### config.mk
export PLATFORM = asap7
export DESIGN_NAME = decode_stage
export DESIGN_NICKNAME = d
export VERILOG_FILES = /design/src/rtl/decode_stage.sv
export SDC_FILE = /design/constraint.sdc
export NUM_CORES = 1
export LEC_CHECK = 0
export BUFFER_PORTS_ARGS = -buffer_cell BUFx2_ASAP7_75t_R
export CAP_MARGIN = 5
export CORE_MARGIN = 1
export CORE_UTILIZATION = 45
export CORNER = TC
export CTS_CLUSTER_SIZE = 24
export DETAILED_ROUTE_END_ITERATION = 10
export HOLD_SLACK_MARGIN = 10.0
export PLACE_DENSITY_LB_ADDON = 0.08
export SLEW_MARGIN = 10
export SYNTH_ARGS = -nofsm -noshare
export SYNTH_HDL_FRONTEND = slang
export SYNTH_SLANG_ARGS = --single-unit
### constraint.sdc
# times in ps, capacitances in fF
create_clock -name clk -period 344 [get_ports clk]
set_clock_uncertainty 10 [all_clocks]
set_input_delay 51.6 -clock clk [delete_from_list [all_inputs] [get_ports clk]]
set_output_delay 51.6 -clock clk [all_outputs]
set_load 1 [all_outputs]
### src/rtl/decode_stage.sv
// decode_stage: registered decode with register file, dest-history hazard flags and sticky halt.
// Optional macro DECODE_WB_BYPASS_EN forwards same-cycle wb_data to register reads.
module decode_stage #(
  parameter int DATA_W = 16,
  parameter int NREG = 16
) (
  input  logic              clk,
  input  logic              rst,
  input  logic              in_valid,
  output logic              in_ready,
  input  logic [15:0]       instr,
  input  logic              flush,
  input  logic              wb_en,
  input  logic [3:0]        wb_addr,
  input  logic [DATA_W-1:0] wb_data,
  output logic              is_add,
  output logic              is_sub,
  output logic              is_and,
  output logic              is_or,
  output logic              is_gt,
  output logic              is_eq,
  output logic              is_mem_write,
  output logic              is_reg_write,
  output logic              is_halt,
  output logic              is_branch,
  output logic [DATA_W-1:0] val1,
  output logic [DATA_W-1:0] val2,
  output logic [DATA_W-1:0] val3,
  output logic              is_val1_data_hazard,
  output logic              is_val2_data_hazard,
  output logic              is_mem_data_hazard
);
  logic [DATA_W-1:0] rf [NREG];
  logic [DATA_W-1:0] r1, r2, n_v1, n_v2, n_v3;
  logic [3:0] op, rd, rs1, rs2, d1_a, d2_a;
  logic halted, d1_v, d2_v, acc, alu_op, ldi, st, bnz, use1, use2;
  logic m11, m12, m21, m22, n_h1, n_h2, n_mem;
  assign {op, rd, rs1, rs2} = instr;
  assign in_ready = !halted;
  assign acc = in_valid && in_ready && !flush;
`ifdef DECODE_WB_BYPASS_EN
  assign r1 = rs1 == 4'd0 ? '0 : (wb_en && wb_addr == rs1) ? wb_data : rf[rs1];
  assign r2 = rs2 == 4'd0 ? '0 : (wb_en && wb_addr == rs2) ? wb_data : rf[rs2];
`else
  assign r1 = rs1 == 4'd0 ? '0 : rf[rs1];
  assign r2 = rs2 == 4'd0 ? '0 : rf[rs2];
`endif
  // register file write port; R0 is never stored and reads as zero
  always_ff @(posedge clk)
    if (wb_en && wb_addr != 4'd0) rf[wb_addr] <= wb_data;
  // classify the presented instruction, select operands and flag hazards against d1/d2
  always_comb begin
    alu_op = acc && op >= 4'd1 && op <= 4'd6;
    ldi = acc && op == 4'd7;
    st = acc && op == 4'd8;
    bnz = acc && op == 4'd9;
    use1 = alu_op || st || bnz;
    use2 = alu_op || st;
    m11 = d1_v && d1_a == rs1;
    m12 = d2_v && d2_a == rs1;
    m21 = d1_v && d1_a == rs2;
    m22 = d2_v && d2_a == rs2;
    n_h1 = use1 && rs1 != 4'd0 && (m11 || m12);
    n_h2 = use2 && rs2 != 4'd0 && (m21 || m22);
    n_mem = (n_h1 && !m11) || (n_h2 && !m21);
    n_v1 = ldi ? DATA_W'(instr[7:0]) : use1 ? r1 : '0;
    n_v2 = use2 ? r2 : '0;
    n_v3 = (alu_op || ldi) ? DATA_W'(rd) : bnz ? DATA_W'(instr[7:0]) : '0;
  end
  // output register, destination history shift and sticky halt
  always_ff @(posedge clk or posedge rst)
    if (rst) begin
      {is_add, is_sub, is_and, is_or, is_gt, is_eq} <= '0;
      {is_mem_write, is_reg_write, is_halt, is_branch} <= '0;
      {is_val1_data_hazard, is_val2_data_hazard, is_mem_data_hazard} <= '0;
      val1 <= '0;
      val2 <= '0;
      val3 <= '0;
      halted <= 1'b0;
      {d1_v, d1_a, d2_v, d2_a} <= '0;
    end else begin
      is_add <= alu_op && op == 4'd1 || ldi;
      is_sub <= alu_op && op == 4'd2;
      is_and <= alu_op && op == 4'd3;
      is_or <= alu_op && op == 4'd4 || bnz;
      is_gt <= alu_op && op == 4'd5;
      is_eq <= alu_op && op == 4'd6;
      is_mem_write <= st;
      is_reg_write <= alu_op || ldi;
      is_halt <= acc && op == 4'd15;
      is_branch <= bnz;
      is_val1_data_hazard <= n_h1;
      is_val2_data_hazard <= n_h2;
      is_mem_data_hazard <= n_mem;
      val1 <= n_v1;
      val2 <= n_v2;
      val3 <= n_v3;
      halted <= halted || (acc && op == 4'd15);
      d1_v <= alu_op || ldi;
      d1_a <= rd;
      d2_v <= d1_v;
      d2_a <= d1_a;
    end
endmodule
## Yosys cells after proc, flatten, opt, wreduce, memory -nomap -nowiden

Memories as Yosys holds them, arrays and structs flattened.
Index checks and enable logic that the tools add are counted.

- $lt $le $gt $ge: 2
- Equal/unequal tests: 14
- Mux-type cells: 9
- Reduce and logical (&&, ||, !) cells: 43

Operators by type and width:

| kind | count |
|---|---|
| $mux W16 | 5 |
| $logic_and A1 B1 Y1 | 25 |
| $eq A4 B3 Y1 const B | 4 |
| $eq A4 B4 Y1 | 4 |
| $mux W8 | 2 |
| $eq A4 B4 Y1 const B | 3 |
| $reduce_bool A4 Y1 | 3 |
| $logic_or A1 B1 Y1 | 9 |
| $eq A4 B2 Y1 const B | 2 |
| $logic_not A4 Y1 | 2 |
| $eq A4 B1 Y1 const B | 1 |
| $ge A4 B1 Y1 const B | 1 |
| $le A4 B3 Y1 const B | 1 |
| $logic_not A1 Y1 | 4 |
| $mux W1 | 2 |

- Register bits after elaboration: 63
- Bits in writable memories: 256
- Bits of input ports: 41
- Output and inout port bits: 62
- Word-level logic and storage cells: 89
- Memories kept: 1

Memories:

| memory | words | bits a word | rd ports | clocked after Yosys merged registers in | wr ports | RTL line | RTL |
|---|---|---|---|---|---|---|---|
| rf | 16 | 16 | 2 | 0 | 1 | 33 | `logic [DATA_W-1:0] rf [NREG];` |

## Depth between registers and ports, before layout

Gate-level depths: netlist (run 1).

- Depth in word-level cells: 11
- Gate-level depth with buffers: 8

## Least setup slack after synthesis (run 1)

OpenSTA, ideal clock, no wires.

- Path kind: register to register
- Start: register halted
- End: register val2[10]
- Arrival: 233.8 ps
- Required time: 315.2 ps
- Setup slack: 81.4 ps
- Stages on the path, launching flop included: 7
- Buffers on the path: 2
- Path through: DFFASRHQNx1 > AND4x1 > OA22x2 > AND3x4 > BUFx12f > BUFx12f > OA21x2

- Word-level cells in the longest chain between the ends: 7

RTL lines:

| what | RTL line | RTL |
|---|---|---|
| start, declared | 36 | `logic halted, d1_v, d2_v, acc, alu_op, ldi, st, bnz, use1, use2;` |
| start signal, assigned | 98 | `halted <= halted \|\| (acc && op == 4'd15);` |
| $logic_not A1 Y1 * | 39 | `assign in_ready = !halted;` |
| $logic_and A1 B1 Y1 * (2 in series) | 40 | `assign acc = in_valid && in_ready && !flush;` |
| $logic_and A1 B1 Y1 (2 in series) | 53 | `alu_op = acc && op >= 4'd1 && op <= 4'd6;` |
| $logic_or A1 B1 Y1 * | 58 | `use2 = alu_op \|\| st;` |
| $mux W16 * | 67 | `n_v2 = use2 ? r2 : '0;` |
| named net n_v2[10] | 34 | `logic [DATA_W-1:0] r1, r2, n_v1, n_v2, n_v3;` |
| end signal, assigned | 96 | `val2 <= n_v2;` |
| end, declared | 27 | `output logic [DATA_W-1:0] val2,` |

Mark *: on every way through the listed nets, which the timed path passes. The rest lies on a longest branch.

## Final worst setup path (run 1)

- Start: register halted
- End: register val1[6]

- Word-level cells in the longest chain between the ends: 9

RTL lines:

| what | RTL line | RTL |
|---|---|---|
| $logic_not A1 Y1 * | 39 |  |
| $logic_and A1 B1 Y1 * (2 in series) | 40 |  |
| $logic_and A1 B1 Y1 (2 in series) | 53 |  |
| $logic_or A1 B1 Y1 (2 in series) | 57 | `use1 = alu_op \|\| st \|\| bnz;` |
| $mux W16 | 66 | `n_v1 = ldi ? DATA_W'(instr[7:0]) : use1 ? r1 : '0;` |
| $mux W16 * | 66 |  |
| named net n_v1[6] | 34 |  |
| end signal, assigned | 95 | `val1 <= n_v1;` |
| end, declared | 26 | `output logic [DATA_W-1:0] val1,` |

Marks and branches as above.

==> impl_metrics.yaml, run 1 <==
sta:
  rsz0062_at_grt: "false"
  max_freq_mhz: 3446
  slew_headroom_pct: 58.36
  tightest_slew_ps: 133.3
  tns_ps: 0
  drv_slew: 0
  setup_violations: 0
  hold_violations: 0
  finalCritPeriodShare_pct: 84.35
  min_period_ps: 290.2
  timing.hold.ws_ps: 14.19
floorplanning:
  num_io_pins: 103
  die_h_um: 25.08
  die_w_um: 25.08
  start_util_pct: 45.42
  fp.dieArea_um2: 629.1
  placementRows: 85
  coreArea_um2: 527.9
cells_and_area:
  n_fill_cell: 2796
  fin_nets: 2082
  area_growth_syn_to_layout_pct: 7.200
  antennaDiodeCount: 0
  multi_input_area_um2: 121.6
  fin_util_pct: 48.69
  seq_area_um2: 93.87
  drive_gt1_share_pct: 29.91
hold_path:
  worstHoldPathCells: 3
  hold_path.class: "input port to register"
clock_network:
  numCtsBuffers: 19
  htreeDepth: 1
  clk_latency_ps: 89
  cts_hold_buf: 50
  cts.path.max_buffers: 3
  cts_root_buffer: "BUFx8"
  postCtsSetupRepairBufs: 0
  cts_resized: 0
  cts_tree: "done"
  cts_sinks: 303
  clk_pin_slew_ps: 20
setup_path:
  cp-end-kind: "register"
  crit_family: "simple AND/OR/NAND/NOR gates"
  crit_path_top_delay_cell: "DFFASRHQNx1"
  cp.depth: 3
  cp.arrival_ps: 347
  rr_worst_depth: 3
  path_class: "register to register"
  path_cells: "AND4x1, AND4x1, AO32x1"
  crit_required_ps: 401
  crit_fanout: 9
  r2r_slack_ps: 54
  cp-start-kind: "register"
  cp_num_buf_inv: 0
  critPathMaxStageDelay_ps: 75
  cpMostUsedCell: "AND4x1"
synthesis:
  synth_compound_area_share_pct: 25.78
  synth_cells: 1930
  ys_top_cells_by_area: "DFFHQNx1 29%, DFFASRHQNx1 10%, NAND2x1 9.3%"
  synth_top_area_share_pct: 29.19
  ys_seq_area_share_pct: 39.15
  synth_xor_area_share_pct: 1.076
  yosysMostFrequentCell: "NAND2x1"
  synth_comb_area_leader: "compound AO/OA/AOI/OAI gates"
  synthAdderAreaFrac_pct: 0
  synthSimpleGateAreaFrac_pct: 23.85
  synth.top_cells.by_count: "256 x NAND2x1, 240 x DFFHQNx1, 219 x AO21x1"
  synth-seq-cells: 303
  synth.avg_cell_area_um2: 0.1242
  yosysWarnings: 2
  synth.distinct_cells: 46
  synthFlopType: "DFFHQNx1"
  postSynth.asyncResetShare_pct: 20.79
  netlist_area_um2: 239.8
  synth_area_leader_cell: "DFFHQNx1"
routing:
  dr.pass1.iters: 4
  wl_mm: 6.361
  drt_iter0_markers: 526
  avgRoutedWirePerCell_um: 2.861
  drc: 0
  vias: 17920
  via_per_inst: 8.062
  detail-route-antenna-nets: 0
grt:
  grt_max_degree: 80
  first_global_vias: 15080
  grt_usage_pct: 11.75
  grt_pass1_wl_mm: 9.227
  grt.overflow.total: 0
power_and_ir_drop:
  power.leakage_nw: 199.5
  power_density_mw_per_mm2: 12140
  peakVddDrop_mv: 3.708
placement:
  dp.final_hpwl_mm: 4.010
  routabilityCongestion: 0.5699
  io_buffers: 94
outcome:
  status: "complete, no violations"
run:
  drv_cap: 0
## where the power goes
part | total (mW) | internal (mW) | switching (mW)
Clock | 0.783 | 0.413 | 0.370
Combinational | 0.856 | 0.488 | 0.368
Sequential | 1.48 | 1.29 | 0.190
Total | 3.12 | 2.19 | 0.928
## per-stage QoR
stage	instances	worst slack, ps	area [um^2]	total power [mW]
global placement	2140	29.17	246.3	2.345
floorplan	1999	81.42	242.8	2.248
global route	2223	48.80	257.0	3.210
detailed placement	2140	28.95	246.3	2.348
CTS	2223	59.45	257.0	3.125
finish	2223	53.82	257.0	3.121
## worst reg2reg max path: cells and delay by family, from the launching register on
kind,cells,stage delay [ps]
compound gates,1,49
flops,1,75
simple gates,2,135
## cell type report
cell class / instances / share of cell area (%)
Clock buffer: 31 / 2.711
Clock inverter: 2 / 0.05672
Inverter: 206 / 3.540
Multi-Input combinational cell: 1243 / 47.30
Sequential cell: 303 / 36.52
Tap cell: 170 / 1.929
Tie cell: 71 / 1.208
Timing Repair Buffer: 197 / 6.739
## routing by layer
metal / vias to the layer above / wire length (um) / global-route usage (%)
M1: 6641 / - / -
M2: 10200 / 2767 / 30.73
M3: 1004 / 2962 / 22.97
M4: 78 / 549 / 2.147
M5: 0 / 82 / 1.327
M6: 0 / 0 / 0
M7: - / 0 / 0
## sequential cells by signal, summed over array words and instances (netlist names), 4 cells and up
name,count
val2,16
d2_a,4
val3,8
val1,16
rf,240
d1_a,4
## path summary, 6_finish.rpt
path,start,to
max,halted,val1[6]
min,wb_data[14],rf[8][14]
max reg2reg,halted,val1[6]
min reg2reg,is_reg_write,d2_v
max in group asynchronous,rst,val2[7]
min in group asynchronous,rst,val2[14]
## placed cells by master, fill, tap and decap left out, types with 25 or more instances in the layout
cell | Yosys | layout
NAND2x1 | 256 | 256
DFFHQNx1 | 240 | 240
AO21x1 | 219 | 219
INVx1 | 202 | 201
OA211x2 | 190 | 190
NOR2x1 | 161 | 161
BUFx2 | 126 | 146
OA21x2 | 116 | 116
OR3x1 | 90 | 90
AND3x1 | 68 | 68
DFFASRHQNx1 | 63 | 63
TIEHIx1 | 1 | 63
AND2x2 | 39 | 39
BUFx3 | 27 | 25
## kinds of logic after synthesis
kind of cell | Yosys count
compound gates | 585
xor+xnor | 16
buf+inv | 382
flops | 303
other cells | 2
simple gates | 642
No activity file was read; power rests on OpenSTA's default activity.
==> run 2, diff against run 1 <==
--- a/config.mk
+++ b/config.mk
@@ -5,6 +5,7 @@
 export SDC_FILE = /design/constraint.sdc
 export NUM_CORES = 1
 export LEC_CHECK = 0
+export ABC_AREA = 1
 export BUFFER_PORTS_ARGS = -buffer_cell BUFx2_ASAP7_75t_R
 export CAP_MARGIN = 5
 export CORE_MARGIN = 1
==> constraint.sdc (replaced) <==
# times in ps, capacitances in fF
create_clock -name clk -period 261 [get_ports clk]
set_clock_uncertainty 10 [all_clocks]
set_input_delay 39.15 -clock clk [delete_from_list [all_inputs] [get_ports clk]]
set_output_delay 39.15 -clock clk [all_outputs]
set_load 1 [all_outputs]
==> impl_metrics.yaml, run 2 <==
setup_path:
  cp.depth: 9
  path_cells: "NAND2x1, NOR2x2, NAND2x2, INVx2, NAND2x1, AOI21x1, INVx3, BUFx6f, AOI21x1"
  rr_worst_depth: 9
  critPathMaxStageDelay_ps: 63
  crit_required_ps: 316
  crit_family: "flip-flops"
  crit_path_top_delay_cell: "DFFASRHQNx1"
  cp-end-kind: "register"
  endpoint: "val2[9]"
  cp_num_buf_inv: 3
  r2r_slack_ps: 1
  crit_fanout: 8
  timing.rr.start: "halted"
  r2r_end: "val2[9]"
  path_class: "register to register"
  cp.arrival_ps: 315
  cp-start-kind: "register"
  cp-startpoint: "halted"
clock_network:
  postCtsSetupRepairBufs: 0
  cts_tree: "done"
  htreeDepth: 1
  clk_latency_ps: 91
  cts.path.max_buffers: 3
  numCtsBuffers: 19
  cts_sinks: 303
  cts_root_buffer: "BUFx8"
  clk_pin_slew_ps: 17
cells_and_area:
  drive_gt1_share_pct: 21.20
  n_fill_cell: 2855
  top_regs: "rf (240), val1 (16), val2 (16)"
  stdcell_count: 2335
  fin_util_pct: 51.48
  antennaDiodeCount: 0
  fin_nets: 2194
  regMostFlops: "rf"
  multi_input_area_um2: 126.6
  seq_area_um2: 93.87
  most-common-layout-cells: "487 x AO21x1, 327 x NOR2x1, 240 x DFFHQNx1, 177 x BUFx2, 134 x INVx1"
  largest_reg_flops: 240
  area_growth_syn_to_layout_pct: 13.21
  layout_commonest_cell: "AO21x1"
floorplanning:
  placementRows: 85
  fp.dieArea_um2: 631.2
  die_h_um: 25.12
  num_io_pins: 103
  die_w_um: 25.12
  coreArea_um2: 529.2
  start_util_pct: 45.47
routing:
  drc: 0
  wl_m4_um: 630
  wl_m2_mm: 2.777
  drt_iter0_markers: 364
  detail-route-antenna-nets: 0
  dr.pass1.iters: 4
  m3_length_mm: 3.043
  avgRoutedWirePerCell_um: 2.800
  vias: 18210
  via_per_inst: 7.797
  wl_mm: 6.537
sta:
  timing.hold.ws_ps: 13.84
  postLayoutSetupSlackWorst_ps: 1.456
  tns_ps: 0
  min_period_ps: 259.5
  rsz0062_at_grt: "true"
  hold_violations: 0
  setup_violations: 0
  finalCritPeriodShare_pct: 99.44
  tightest_slew_ps: 163.2
  max_freq_mhz: 3853
  slew_headroom_pct: 48.99
  drv_slew: 0
grt:
  grt_pass1_wl_mm: 9.622
  first_global_vias: 15850
  grt.overflow.total: 0
  grt_max_degree: 64
  grt_usage_pct: 12.20
placement:
  placed_cells: 2224
  dpl_worst_slack_ps: -6.516
  routabilityCongestion: 0.5793
  io_buffers: 94
  dp.final_hpwl_mm: 4.427
synthesis:
  synth.top_cells.by_count: "487 x AO21x1, 327 x NOR2x1, 240 x DFFHQNx1"
  synth_xor_area_share_pct: 0.9998
  yosysWarnings: 2
  synth-seq-cells: 303
  synth.distinct_cells: 41
  synth_top_area_share_pct: 29.09
  synth.avg_cell_area_um2: 0.1253
  synth_area_leader_cell: "DFFHQNx1"
  synth_compound_area_share_pct: 33.76
  synth_cells: 1921
  synthAdderAreaFrac_pct: 0
  ys_top_cells_by_area: "DFFHQNx1 29%, AO21x1 18%, NOR2x1 12%"
  synthSimpleGateAreaFrac_pct: 17.88
  postSynth.asyncResetShare_pct: 20.79
  netlist_area_um2: 240.6
  yosysMostFrequentCell: "AO21x1"
  synth_comb_area_leader: "compound AO/OA/AOI/OAI gates"
  synthFlopType: "DFFHQNx1"
  ys_seq_area_share_pct: 39.01
run:
  drv_cap: 0
power_and_ir_drop:
  swShare_pct: 31.15
  seq_power_share_pct: 47.3
  clockPowerShare_pct: 26.2
  power.leakage_nw: 211.0
  power_density_mw_per_mm2: 15600
  p_switching_mw: 1.323
  peakVddDrop_mv: 7.772
  p_int_mw: 2.925
  pwr-share-comb_pct: 26.5
hold_path:
  hold_path.class: "input port to register"
outcome:
  status: "complete, no violations"
## run 2: cell count changes in the layout (fill, tap and decap cells not counted), moves of 31 or more
cell	change
OA21x2	-79
NOR2x1	+166
NAND2x1	-189
BUFx2	+31
AO21x1	+268
INVx1	-67
OR3x1	-89
BUFx3	+41
AOI21x1	+116
OA211x2	-190
AND3x1	-42
BUFx6f	+44
OAI21x1	+100
## run 2: worst register-to-register path, stage delays in order, from the launching register on
cell         delay [ps]
DFFASRHQNx1          63
NAND2x1              17
NOR2x2               17
NAND2x2              15
INVx2                11
NAND2x1              12
AOI21x1              22
INVx3                18
BUFx6f               29
AOI21x1              20
## run 2: per-layer routing
| layer | up-vias | track usage [%] | share of wire [%] |
|---|---|---|---|
| M1 | 6765 | - | - |
| M2 | 10250 | 32.35 | 42 |
| M3 | 1132 | 23.92 | 47 |
| M4 | 63 | 1.825 | 9.6 |
| M5 | 0 | 1.201 | 1.3 |
| M6 | 0 | 0 | 0 |
| M7 | - | 0 | 0 |
## run 2: metrics by stage
stage | power, mW | instance area [um^2]
after detailed placement | 3.148 | 258.7
after global routing | 4.372 | 272.4
final | 4.248 | 272.4
after floorplan | 2.974 | 243.6
after CTS | 4.258 | 272.4
after global placement | 3.141 | 258.7
## run 2: cell type report
type,instances,area share (%)
clock inverter,3,0.1873
tie,71,1.140
tap,170,1.820
inverter,150,2.516
sequential,303,34.46
clock buffer,30,2.751
timing repair buffer,309,10.64
multi-input combinational,1299,46.49
## run 2: repair_timing
item,CTS,global route
hold buffers,79,0
setup endpoints to repair,1,21
endpoints found under the hold margin,327,0
gates resized for setup,0,2
## run 2: cells by family after synthesis
family,Yosys count
compound gates,806
xor+xnor,15
buf+inv,317
flops,303
other cells,2
simple gates,478
## run 2: how the worst min path moves through the flow
stage | startpoint | endpoint | slack (ps) | cells past startpoint
final | instr[14] | halted | 14 | 5
after global routing | instr[13] | is_and | 11 | 4
after global placement | instr[8] | d1_a[0] | 36 | 1
after detailed placement | instr[11] | d1_a[3] | 36 | 1
after floorplan | instr[8] | d1_a[0] | 19 | 0
after CTS | instr[14] | is_and | 10 | 5
## run 2: power groups by stage
stage / clock network (mW) / registers (mW) / logic (mW)
finish: 1.11 / 2.01 / 1.13
global route: 1.16 / 2.03 / 1.18
CTS: 1.12 / 2.01 / 1.12
detailed placement: 0 / 2.05 / 1.10
global placement: 0 / 2.05 / 1.10
floorplan: 0 / 2.01 / 0.959
